<file path="config.mk">
export PLATFORM = ihp-sg13g2
export DESIGN_NAME = encoder_16x4_seq_flat
export DESIGN_NICKNAME = d
export VERILOG_FILES = /design/src/rtl/encoder_16x4_seq_if.sv /design/src/rtl/encoder_16x4_seq.sv /design/src/flat_wrapper.sv
export SDC_FILE = /design/constraint.sdc
export NUM_CORES = 1
export LEC_CHECK = 0
export BUFFER_PORTS_ARGS = -buffer_cell sg13g2_buf_4
export CAP_MARGIN = 20
export CORE_MARGIN = 18
export CORE_UTILIZATION = 50
export CTS_CLUSTER_SIZE = 6
export DETAILED_ROUTE_END_ITERATION = 16
export PLACE_DENSITY = 0.73
export SLEW_MARGIN = 0
export SYNTH_ARGS = -nofsm -noshare
export SYNTH_HDL_FRONTEND = slang
export SYNTH_SLANG_ARGS = --single-unit
</file>
<file path="constraint.sdc">
create_clock -name clk -period 2 [get_ports clk]
set_clock_uncertainty 0.1 [all_clocks]
set_input_delay 0.3 -clock clk [delete_from_list [all_inputs] [get_ports clk]]
set_output_delay 0.3 -clock clk [all_outputs]
set_load 0.005 [all_outputs]
</file>
<file path="src/rtl/encoder_16x4_seq_if.sv">
// Handshake bundle for encoder_16x4_seq: request-vector load side and code output side.
// master = surrounding logic (producer + consumer), slave = the encoder.
interface encoder_16x4_seq_if;
   logic        req_valid;
   logic [15:0] req;
   logic        req_ready;
   logic        out_valid;
   logic [3:0]  out_code;
   logic        out_ready;
   logic        done;

   modport master (
      output req_valid, req, out_ready,
      input  req_ready, out_valid, out_code, done
   );

   modport slave (
      input  req_valid, req, out_ready,
      output req_ready, out_valid, out_code, done
   );
endinterface

</file>
<file path="src/rtl/encoder_16x4_seq.sv">
// Sequential 16-to-4 encoder: latches a request vector and emits one set-bit index per handshake.
// Fixed priority (highest first) by default; `define ENC_ROUND_ROBIN_EN for round-robin scan order.
module encoder_16x4_seq (
   input  logic              clk,
   input  logic              rst_n,
   encoder_16x4_seq_if.slave bus
);

   typedef enum logic [1:0] {IDLE, EMIT, DONE} state_t;

   state_t      state_q, state_d;
   logic [15:0] pending_q, pending_d;
   logic [3:0]  sel;
   logic        req_ready_c, out_valid_c, done_c;
   logic [3:0]  out_code_c;

`ifdef ENC_ROUND_ROBIN_EN
   logic [3:0]  last_q, last_d;
   logic [3:0]  idx;

   // Scan last-1 downward with wrap; offset 16 lands on last itself, so it is checked last.
   always_comb begin
      sel = '0;
      idx = '0;
      for (int k = 16; k >= 1; k--) begin
         idx = last_q - 4'(k);
         if (pending_q[idx]) sel = idx;
      end
   end
`else
   always_comb begin
      sel = '0;
      for (int k = 0; k < 16; k++) begin
         if (pending_q[k]) sel = 4'(k);
      end
   end
`endif

   always_comb begin
      state_d     = state_q;
      pending_d   = pending_q;
`ifdef ENC_ROUND_ROBIN_EN
      last_d      = last_q;
`endif
      req_ready_c = 1'b0;
      out_valid_c = 1'b0;
      out_code_c  = '0;
      done_c      = 1'b0;
      case (state_q)
         IDLE: begin
            req_ready_c = 1'b1;
            if (bus.req_valid) begin
               pending_d = bus.req;
               state_d   = (bus.req != '0) ? EMIT : DONE;
            end
         end
         EMIT: begin
            out_valid_c = 1'b1;
            out_code_c  = sel;
            if (bus.out_ready) begin
               pending_d = pending_q & ~(16'h0001 << sel);
`ifdef ENC_ROUND_ROBIN_EN
               last_d    = sel;
`endif
               if (pending_d == '0) state_d = DONE;
            end
         end
         DONE: begin
            done_c  = 1'b1;
            state_d = IDLE;
         end
         default: state_d = IDLE;
      endcase
   end

   always_ff @(posedge clk or negedge rst_n) begin
      if (!rst_n) begin
         state_q   <= IDLE;
         pending_q <= '0;
`ifdef ENC_ROUND_ROBIN_EN
         last_q    <= '0;
`endif
      end else begin
         state_q   <= state_d;
         pending_q <= pending_d;
`ifdef ENC_ROUND_ROBIN_EN
         last_q    <= last_d;
`endif
      end
   end

   assign bus.req_ready = req_ready_c;
   assign bus.out_valid = out_valid_c;
   assign bus.out_code  = out_code_c;
   assign bus.done      = done_c;

endmodule
</file>
<file path="src/flat_wrapper.sv">
// flat-port wrapper written by rule: the top's interface ports become plain ports
module encoder_16x4_seq_flat 
  (clk, rst_n, bus_req_valid, bus_req, bus_out_ready, bus_req_ready, bus_out_valid, bus_out_code, bus_done);
  encoder_16x4_seq_if bus_i ();
  input  logic clk;
  input  logic rst_n;
  input wire logic [$bits(bus_i.req_valid)-1:0] bus_req_valid;
  input wire logic [$bits(bus_i.req)-1:0] bus_req;
  input wire logic [$bits(bus_i.out_ready)-1:0] bus_out_ready;
  output wire logic [$bits(bus_i.req_ready)-1:0] bus_req_ready;
  output wire logic [$bits(bus_i.out_valid)-1:0] bus_out_valid;
  output wire logic [$bits(bus_i.out_code)-1:0] bus_out_code;
  output wire logic [$bits(bus_i.done)-1:0] bus_done;
  assign bus_i.req_valid = bus_req_valid;
  assign bus_i.req = bus_req;
  assign bus_i.out_ready = bus_out_ready;
  assign bus_req_ready = bus_i.req_ready;
  assign bus_out_valid = bus_i.out_valid;
  assign bus_out_code = bus_i.out_code;
  assign bus_done = bus_i.done;
  encoder_16x4_seq u_core (.clk(clk), .rst_n(rst_n), .bus(bus_i));
endmodule
</file>
==> results of run 1 <==
[stage by stage]
stage          std cells  utilization  total power [uW]  worst slack (ps)
2_1_floorplan        179            -              1490               509
3_3_place_gp         208        0.602              1920               355
3_5_place_dp         208        0.602              1930               264
4_1_cts              215        0.614              2070               164
5_1_grt              215        0.614              2230              32.6
6_report             215        0.614              2070               155
[critical path, stage by stage, from the launching register on]
cell,delay [ps]
dfrbpq_1,260
or2_1,160
a21o_1,130
a221oi_1,370
a21oi_1,150
nor2_1,100
buf_4,110
[sequential cells by signal, indices dropped and copies added (netlist names)]
| signal | cells |
|---|---|
| u_core.state_q | 2 |
| u_core.pending_q | 16 |
[final cells by class]
class / instances / area [um2] / area share
Clock buffer: 5 / 45.4 / 0.0157
Clock inverter: 2 / 10.9 / 0.00377
Inverter: 25 / 136 / 0.0471
Multi-Input combinational cell: 131 / 1380 / 0.477
Sequential cell: 18 / 882 / 0.305
Timing Repair Buffer: 34 / 435 / 0.151
[routing by layer]
layer | GRT usage | part of all wire
Metal2 | 0.199 | 0.53
Metal3 | 0.107 | 0.42
Metal4 | 0 | 0.049
Metal5 | 0 | 0
[logic make-up after synthesis]
family / after synthesis / synth area share
flip-flops: 18 / 0.363
AND/OR/NAND/NOR: 66 / 0.266
AO/OA/AOI/OAI: 65 / 0.301
buffers and inverters: 30 / 0.0709
[final timing paths]
path / start / endpoint / slack [ps]
worst min-delay path: bus_req[1] / u_core.pending_q[1]$_DFFE_PN0P_ / 180
worst min register to register: u_core.pending_q[0]$_DFFE_PN0P_ / u_core.pending_q[0]$_DFFE_PN0P_ / 230
worst max register to register: u_core.pending_q[6]$_DFFE_PN0P_ / u_core.state_q[1]$_DFFE_PN0P_ / 220
min in group asynchronous: rst_n / u_core.pending_q[15]$_DFFE_PN0P_ / 200
worst max-delay path: u_core.pending_q[6]$_DFFE_PN0P_ / bus_out_code[0] / 150
max in group asynchronous: rst_n / u_core.pending_q[6]$_DFFE_PN0P_ / 1290
[synth_stat cells, types with 2 or more instances]
cell / instances / area [um2]
inv_1: 25 / 136
a21o_1: 21 / 267
dfrbpq_1: 18 / 882
a22oi_1: 16 / 174
nor2_1: 15 / 109
o21ai_1: 12 / 109
or2_1: 12 / 109
a21oi_1: 9 / 81.6
nor4_1: 8 / 87.1
a221oi_1: 7 / 102
buf_1: 5 / 36.3
nand2b_1: 4 / 36.3
nand4_1: 4 / 43.5
and2_1: 3 / 27.2
nand2_1: 3 / 21.8
nand3b_1: 3 / 38.1
and3_1: 2 / 25.4
nand3_1: 2 / 18.1
nor3_1: 2 / 18.1
[cells in the final DEF (no fill, tap or decap), drive strengths merged, types with 4 or more instances in the layout]
cell type   n
a21o       21
a21oi       9
a221oi      7
a22oi      16
buf        39
dfrbpq     18
inv        27
nand2b      5
nand4       4
nor2       15
nor4        9
o21ai      12
or2        13
[report_power, final]
part           total, uW  switching [uW]  internal, uW
logic               1150             589           564
clock network        134            81.2          52.8
registers            788             126           662
total               2070             796          1280
==> metrics.md, run 1 <==
| Metric | Value |
|---|---|
| Top_reg_cell synth | dfrbpq_1 |
| Tcrit/Tclk final | 0.923 |
| Postcts setup bufs | 0 |
| Total negative slack | 0 ps |
| Slew @ Worst Pin | 433 ps |
| Critical path arrival | 1450 ps |
| DRT Wirelength | 5630 um |
| Crit Path Class | flip-flop to output port |
| Worst-path maximum fanout | 8 |
| Syn_area_per_cell | 13.6 um2 |
| Buffers on Ports | 26 |
| Metal4 Routed Length | 276 um |
| Vias in the first global route | 1409 |
| YS warnings | 1 |
| Clock root cell | buf_2 |
| Fmax | 542 MHz |
| Post-CTS Resized | 0 |
| Residual DRC | 0 |
| Critical path capture point type | output port |
| I/O Pins | 27 |
| ANT cells | 0 |
| Crit start category | flip-flop |
| Seq/Total Area, Yosys | 0.363 |
| Wire length on Metal3 | 2360 um |
| Overflow after GRT | 0 |
| Hold path depth | 3 |
| Synth unique cells | 27 |
| Count of final hold-check violations | 0 |
| Peak VDD IR | 6.64 mV |
| Post-synthesis register bit count | 18 |
| DR pass1 iterations | 4 |
| Max Cap Viol | 0 |
| Area Overhead vs Synth | 18.7% |
| Worst skew pair latency | 190 ps |
| Crit path time final | 1850 ps |
| Die Area | 0.0112 mm2 |
| Filler cells | 278 |
| Share of cells above drive strength 1 | 0.172 |
| Slew Limit Fails | 0 |
| Routed length on Metal2 | 2990 um |
| Pins over their fanout limit | 0 |
| Worst-path clk slew | 60 ps |
| Clk sinks | 18 |
| Pwr per Cell Area | 718 mW/mm2 |
| Leak pwr | 0.124 uW |
| Core area | 0.00470 mm2 |
| Largest net degree at the start of global routing | 9 |
| Total global-route track usage | 0.0735 |
| Rel. slew slack | 0.827 |
| DP Area | 0.00283 mm2 |
| Nets | 235 |
| CTS tree | done |
| Drt first-iter violations | 170 |
| Post-synthesis cell area | 0.00243 mm2 |
| Max clock buf depth | 2 |
| HPWL after DPL | 4520 um |
| Cells after Synth | 179 |
| First-pass GRT wire length | 8870 um |
| Die W | 106 um |
| Initial antenna violation count | 0 |
| Well Taps | 0 |
| Reg2Reg Depth | 7 |
| Initial Util | 0.517 |
| Via density | 6.76 |
| Hold crit path type | input port to flip-flop |
| # hold bufs at CTS | 0 |
| CTS Buf Count | 5 |
| RSZ-0062 raised after global routing | no |
| Wirelength per Cell | 26.2 um |
| Final setup viols | 0 |
| Mapped Nets | 199 |
| Outcome | finished, final reports clean |
| Antenna Nets Post-Route | 0 |
| Hold slack final | 185 ps |
| Row count | 18 |
| GP Congestion | 0.499 |
| Vias | 1454 |
| Die H | 106 um |
| Design Area, Final | 0.00289 mm2 |
| Htree depth | 2 |
| Crit path required time | 1600 ps |
Note: power is estimated with default switching activity, not from simulation.
==> run 2, diff against run 1 <==
- CORE_UTILIZATION: 50 -> 51
- PLACE_DENSITY: 0.73 -> 0.74
- SKIP_CTS_REPAIR_TIMING: not set -> 1
==> run 2 against run 1 <==
Worst hold slack worse by 3.1 ps. Sequential power rose by 0.5%. Core utilization rose by 0.43 points. Global-route usage increased by 0.12 points. First-iteration DRC count did not move. Wire length shrank 1.5%. Sequential share of layout area did not move. Total power grew 0.16%. Sequential cell count did not move. Critical path depth unchanged. Via count decreased by 0.48%. Combinational power is essentially flat. Critical path type unchanged.
==> metrics.md, run 2 (same netlist as run 1, synthesis figures left out) <==
| Metric | Value |
|---|---|
| Final setup viols | 0 (unchanged) |
| Clock root cell | buf_2 |
| Drt first-iter violations | 170 (unchanged) |
| Largest register by flop count | u_core.pending_q |
| CTS Buf Count | 5 (unchanged) |
| RSZ-0062 raised after global routing | no |
| Largest regs | u_core.pending_q x16, u_core.state_q x2 |
| Hold worst-path end | u_core.pending_q[1]$_DFFE_PN0P_ |
| Share of cells above drive strength 1 | 0.172 (unchanged) |
| Row count | 18 (unchanged) |
| GP Congestion | 0.497 (-0.32%) |
| Count of final hold-check violations | 0 (unchanged) |
| Overflow after GRT | 0 (unchanged) |
| Crit Path Class | flip-flop to output port |
| Critical path capture point type | output port |
| Antenna Nets Post-Route | 0 (unchanged) |
| Slew @ Worst Pin | 460 ps (+27.4 ps) |
| Vias | 1447 (-0.48%) |
| Residual DRC | 0 (unchanged) |
| Worst skew pair latency | 190 ps (about the same) |
| Hold Startpoint | bus_req[1] |
| Die Area | 0.0110 mm2 (-1.3%) |
| ANT cells | 0 (unchanged) |
| Core area | 0.00467 mm2 (-0.69%) |
| Peak VDD IR | 12.4 mV (+87%) |
| CTS tree | done |
| Crit path required time | 1600 ps (about the same) |
| R2r endpoint | u_core.state_q[1]$_DFFE_PN0P_ |
| Initial Util | 0.521 (+0.00362) |
| Pins over their fanout limit | 0 (unchanged) |
| Buffers on Ports | 26 (unchanged) |
| Final Non-Filler Cells | 215 (unchanged) |
| Die W | 105 um (-0.65%) |
| Worst-path clk slew | 60 ps (about the same) |
| Total global-route track usage | 0.0747 (+0.00123) |
| Most common cell after layout, fill and taps aside | inv_1 |
| Hold crit path type | input port to flip-flop |
| Pwr per Cell Area | 719 mW/mm2 (+0.16%) |
| Total negative slack | 0 ps (unchanged) |
| Initial antenna violation count | 0 (unchanged) |
| Critical-path cell list | or2_1 > a21o_1 > a221oi_1 > a21oi_1 > nor2_1 > buf_4 |
| Area Overhead vs Synth | 18.7% (unchanged) |
| Routed length on Metal2 | 2800 um (-6.4%) |
| DRT Wirelength | 5550 um (-1.5%) |
| Hold path depth | 3 (unchanged) |
| Wirelength per Cell | 25.8 um (-1.5%) |
| Rel. slew slack | 0.817 (-0.0109) |
| Clk sinks | 18 (unchanged) |
| Most frequent cells in the layout | 27 x inv_1, 26 x buf_4, 21 x a21o_1 |
| Slowest Stage Delay on Critical Path | 390 ps (+20 ps) |
| Worst r2r src | u_core.pending_q[6]$_DFFE_PN0P_ |
| First-pass GRT wire length | 8960 um (+0.97%) |
| Metal4 Routed Length | 336 um (+22%) |
| Die H | 105 um (-0.65%) |
| I/O Pins | 27 (unchanged) |
| Leak pwr | 0.123 uW (-0.96%) |
| Reg2Reg Depth | 7 (unchanged) |
| Critical path arrival | 1460 ps (about the same) |
| Crit path time final | 1860 ps (+17.4 ps) |
| HPWL after DPL | 4480 um (-0.85%) |
| Pre-CTS setup slack | 279 ps (+14.6 ps) |
| Htree depth | 2 (unchanged) |
| Outcome | finished, final reports clean |
| Worst-path maximum fanout | 8 (unchanged) |
| Slew Limit Fails | 0 (unchanged) |
| Vias in the first global route | 1449 (+2.8%) |
| Placed Cells incl. Taps | 208 (unchanged) |
| Nets | 235 (unchanged) |
| Fmax | 537 MHz (-0.93%) |
| Crit-path slowest cell | a221oi_1 |
| Crit start category | flip-flop |
| Max Cap Viol | 0 (unchanged) |
| Final Total Pwr | 2080 uW (+0.16%) |
| Via density | 6.73 (-0.48%) |
| Wire length on Metal3 | 2400 um (+1.6%) |
| Setup ws final | 138 ps (-17.4 ps) |
| Worst reg2reg setup slack | 190 ps (-30 ps) |
| DR pass1 iterations | 4 (unchanged) |
| Well Taps | 0 (unchanged) |
| Largest net degree at the start of global routing | 9 (unchanged) |
| Max clock buf depth | 2 (unchanged) |
| Tcrit/Tclk final | 0.931 (+0.00869) |
| Number of flip-flops in the largest register | 16 (unchanged) |
run 2: cell counts in the layout (fill, tap and decap cells not counted):
Identical to the previous run, type by type.
run 2: layout make-up:
cell class                 instances  area, um2
sequential                        18        882
clock inverter                     2       10.9
multi-input combinational        131       1380
clock buffer                       5       45.4
fill                             270       1780
timing repair buffer              34        435
inverter                          25        136
run 2: worst max-delay path by stage:
stage | from | endpoint | slack [ps] | depth (start not counted)
final | u_core.pending_q[6]$_DFFE_PN0P_ | bus_out_code[0] | 140 | 6
after global routing | u_core.pending_q[6]$_DFFE_PN0P_ | bus_out_code[0] | 50 | 6
after CTS | u_core.pending_q[6]$_DFFE_PN0P_ | bus_out_code[0] | 170 | 6
after detailed placement | u_core.pending_q[6]$_DFFE_PN0P_ | u_core.state_q[1]$_DFFE_PN0P_ | 280 | 7
after global placement | u_core.pending_q[6]$_DFFE_PN0P_ | u_core.state_q[0]$_DFFE_PN0P_ | 360 | 7
after floorplan | u_core.pending_q[6]$_DFFE_PN0P_ | u_core.state_q[1]$_DFFE_PN0P_ | 510 | 7
run 2: power by group:
| part | internal (uW) | total (uW) | switching [uW] |
|---|---|---|---|
| sequential | 662 | 792 | 130 |
| combinational | 564 | 1150 | 587 |
| clock | 52.7 | 135 | 81.9 |
| total | 1280 | 2080 | 799 |
run 2: routing by layer:
layer / vias to the layer above / share of wire / global-route usage
Metal1: 733 / - / -
Metal3: 61 / 0.43 / 0.110
Metal5: - / 0.0013 / 0
Metal4: 2 / 0.061 / 0
Metal2: 651 / 0.50 / 0.201
run 2: stage by stage:
step,hold WS [ps],utilization,cell area [um2]
floorplan,177,-,2430
global placement,215,0.606,2830
detailed placement,210,0.606,2830
CTS,170,0.618,2890
global route,161,0.618,2890
finish,182,0.618,2890
run 2: critical path: cells and delay by family, from the launching register on:
kind	cells	cell delay, ps
buf+inv	1	110
compound gates	3	670
simple gates	2	240
flops	1	260
==> run 3, diff against run 2 <==
- CELL_PAD_IN_SITES_DETAIL_PLACEMENT: not set -> 1
- CELL_PAD_IN_SITES_GLOBAL_PLACEMENT: not set -> 2
- CORE_UTILIZATION: 51 -> 35
- PLACE_DENSITY: 0.74 -> not set
- PLACE_DENSITY_LB_ADDON: not set -> 0.1
==> run 3 against run 2 <==
Die area rose by 29%. Clock power grew 39%. Setup slack improved by 140 ps. Worst hold slack improved by 2.6 ps. Global-route usage fell by 0.52 points. Non-clock buffer count increased by 4. Register-to-register slack improved by 90 ps. Critical path depth rose by 1. Wire length grew 22%. Count of clock-buffer cells in the layout unchanged.
==> metrics.md, run 3 (same netlist as run 1, synthesis figures left out) <==
| Metric | Value |
|---|---|
| Crit path required time | 1970 ps (+370 ps) |
| Count of final hold-check violations | 0 (unchanged) |
| Worst Setup SP | u_core.pending_q[8]$_DFFE_PN0P_ |
| Crit path buf inv count | 0 (-1) |
| Clock root cell | buf_4 |
| Rel. slew slack | 0.887 (+0.0702) |
| HPWL after DPL | 5440 um (+21%) |
| Core area | 0.00659 mm2 (+41%) |
| CTS tree | done |
| Vias in the first global route | 1570 (+8.4%) |
| Grt Metal3 use | 0.107 (-0.00315) |
| Wire length on Metal3 | 2930 um (+22%) |
| R2r endpoint | u_core.state_q[1]$_DFFE_PN0P_ |
| Design Area, Final | 0.00295 mm2 (+2.0%) |
| Largest net degree at the start of global routing | 9 (unchanged) |
| DP Area | 0.00283 mm2 (unchanged) |
| Initial Util | 0.369 (-0.152) |
| Drt first-iter violations | 65 (-62%) |
| Die W | 119 um (+14%) |
| Crit-path slowest cell | nor4_1 |
| GRT busiest layer | Metal2 |
| Hold crit path type | input port to flip-flop |
| Crit start category | flip-flop |
| Number of flip-flops in the largest register | 16 (unchanged) |
| Worst reg2reg setup slack | 280 ps (+90 ps) |
| Buffers on Ports | 26 (unchanged) |
| Initial antenna violation count | 0 (unchanged) |
| Worst r2r src | u_core.pending_q[8]$_DFFE_PN0P_ |
| Most frequent cells in the layout | 31 x buf_4, 27 x inv_1, 21 x a21o_1 |
| Residual DRC | 0 (unchanged) |
| Vias | 1484 (+2.6%) |
| Die H | 119 um (+14%) |
| I/O Pins | 27 (unchanged) |
| Most common cell after layout, fill and taps aside | buf_4 |
| Critical path arrival | 1690 ps (+230 ps) |
| Area Overhead vs Synth | 21.1% |
| Post-layout util | 0.447 (-0.171) |
| Peak VDD IR | 6.81 mV (-45%) |
| DRT Wirelength | 6780 um (+22%) |
| RSZ-0062 raised after global routing | no |
| Antenna Nets Post-Route | 0 (unchanged) |
| Routed length on Metal2 | 3690 um (+32%) |
| Metal4 Routed Length | 158 um (-53%) |
| Critical-path cell list | nor4_1 > and2_1 > nand2b_1 > o21ai_1 > a22oi_1 > nor4_1 > a21o_1 |
| Htree depth | 2 (unchanged) |
| Top delay family on crit path | simple AND/OR/NAND/NOR gates |
| Hold worst-path end | u_core.pending_q[1]$_DFFE_PN0P_ |
| First-pass GRT wire length | 10900 um (+21%) |
| Worst-path maximum fanout | 8 (unchanged) |
| Well Taps | 0 (unchanged) |
| Final setup viols | 0 (unchanged) |
| Total global-route track usage | 0.0696 (-0.00517) |
| Overflow after GRT | 0 (unchanged) |
| DR pass1 iterations | 4 (unchanged) |
| Worst-path clk slew | 50 ps (about the same) |
| Via density | 6.78 (+0.68%) |
| Pwr per Cell Area | 755 mW/mm2 (+5.0%) |
| Critical path capture point type | flip-flop |
| Wirelength per Cell | 31.0 um (+20%) |
| Hold Startpoint | bus_req[1] |
| Metal2 Track Usage GR | 0.180 (-0.0206) |
| Fmax | 582 MHz (+8.4%) |
| Max clock buf depth | 2 (unchanged) |
| Metal4 Track Usage GR | 0 (unchanged) |
| Worst skew pair latency | 190 ps (about the same) |
| Nets | 239 (+1.7%) |
| Filler cells | 486 (+80%) |
| GP Congestion | 0.476 (-4.2%) |
| Reg2Reg Depth | 7 (unchanged) |
| Leak pwr | 0.220 uW (+79%) |
| Slew Limit Fails | 0 (unchanged) |
| Total negative slack | 0 ps (unchanged) |
| Crit Path Class | flip-flop to flip-flop |
| Outcome | finished, final reports clean |
| ANT cells | 0 (unchanged) |
| Tcrit/Tclk final | 0.859 (-0.0725) |
| Die Area | 0.0143 mm2 (+29%) |
| Largest register by flop count | u_core.pending_q |
| Largest regs | u_core.pending_q x16, u_core.state_q x2 |
| Slowest Stage Delay on Critical Path | 290 ps (-100 ps) |
| CTS Buf Count | 5 (unchanged) |
| Crit path time final | 1720 ps (-145 ps) |
| Cell mode on critical path | nor4_1 |
| Clk sinks | 18 (unchanged) |
| Slew @ Worst Pin | 284 ps (-176 ps) |
| Share of cells above drive strength 1 | 0.174 (+0.00142) |
| Pins over their fanout limit | 0 (unchanged) |
| Max Cap Viol | 0 (unchanged) |
| Hold path depth | 3 (unchanged) |
| Row count | 21 (+3) |
## run 3: worst reg2reg max path, stage delays in order (launching register included)
cell and delay (ps):
dfrbpq_1 260, nor4_1 290, and2_1 200, nand2b_1 80, o21ai_1 150, a22oi_1 140
nor4_1 220, a21o_1 160
## run 3: cell type report
cell class	instances	area (um2)	area share
clock inverters	2	10.9	0.00369
inverters	25	136	0.0462
clock buffers	5	72.6	0.0246
multi-input cells	131	1380	0.468
flip-flops and latches	18	882	0.299
repair buffers	38	466	0.158
## run 3: layer usage
layer,up-vias,part of all wire
Metal3,27,0.43
Metal4,0,0.023
Metal1,740,-
Metal2,717,0.54
Metal5,-,0
## run 3: worst max-delay path by stage
stage	to	depth (start not counted)	slack, ps
3_5_place_dp	u_core.state_q[0]$_DFFE_PN0P_	7	230
5_1_grt	u_core.state_q[1]$_DFFE_PN0P_	7	180
6_report	u_core.state_q[1]$_DFFE_PN0P_	7	280
4_1_cts	bus_out_code[0]	6	130
3_3_place_gp	u_core.state_q[1]$_DFFE_PN0P_	7	330
2_1_floorplan	u_core.state_q[1]$_DFFE_PN0P_	7	510
## run 3: stage by stage
stage	total power [uW]	hold slack (ps)	std cells	worst slack, ps
finish	2230	184	219	283
CTS	2190	178	215	128
detailed placement	1990	227	208	228
global placement	1970	219	208	331
floorplan	1490	177	179	509
global route	2390	181	219	178
## run 3: power by group
group | switching [uW] | total [uW] | internal [uW]
logic | 644 | 1240 | 594
registers | 135 | 799 | 665
clock network | 92.9 | 188 | 95.0
total | 871 | 2230 | 1350
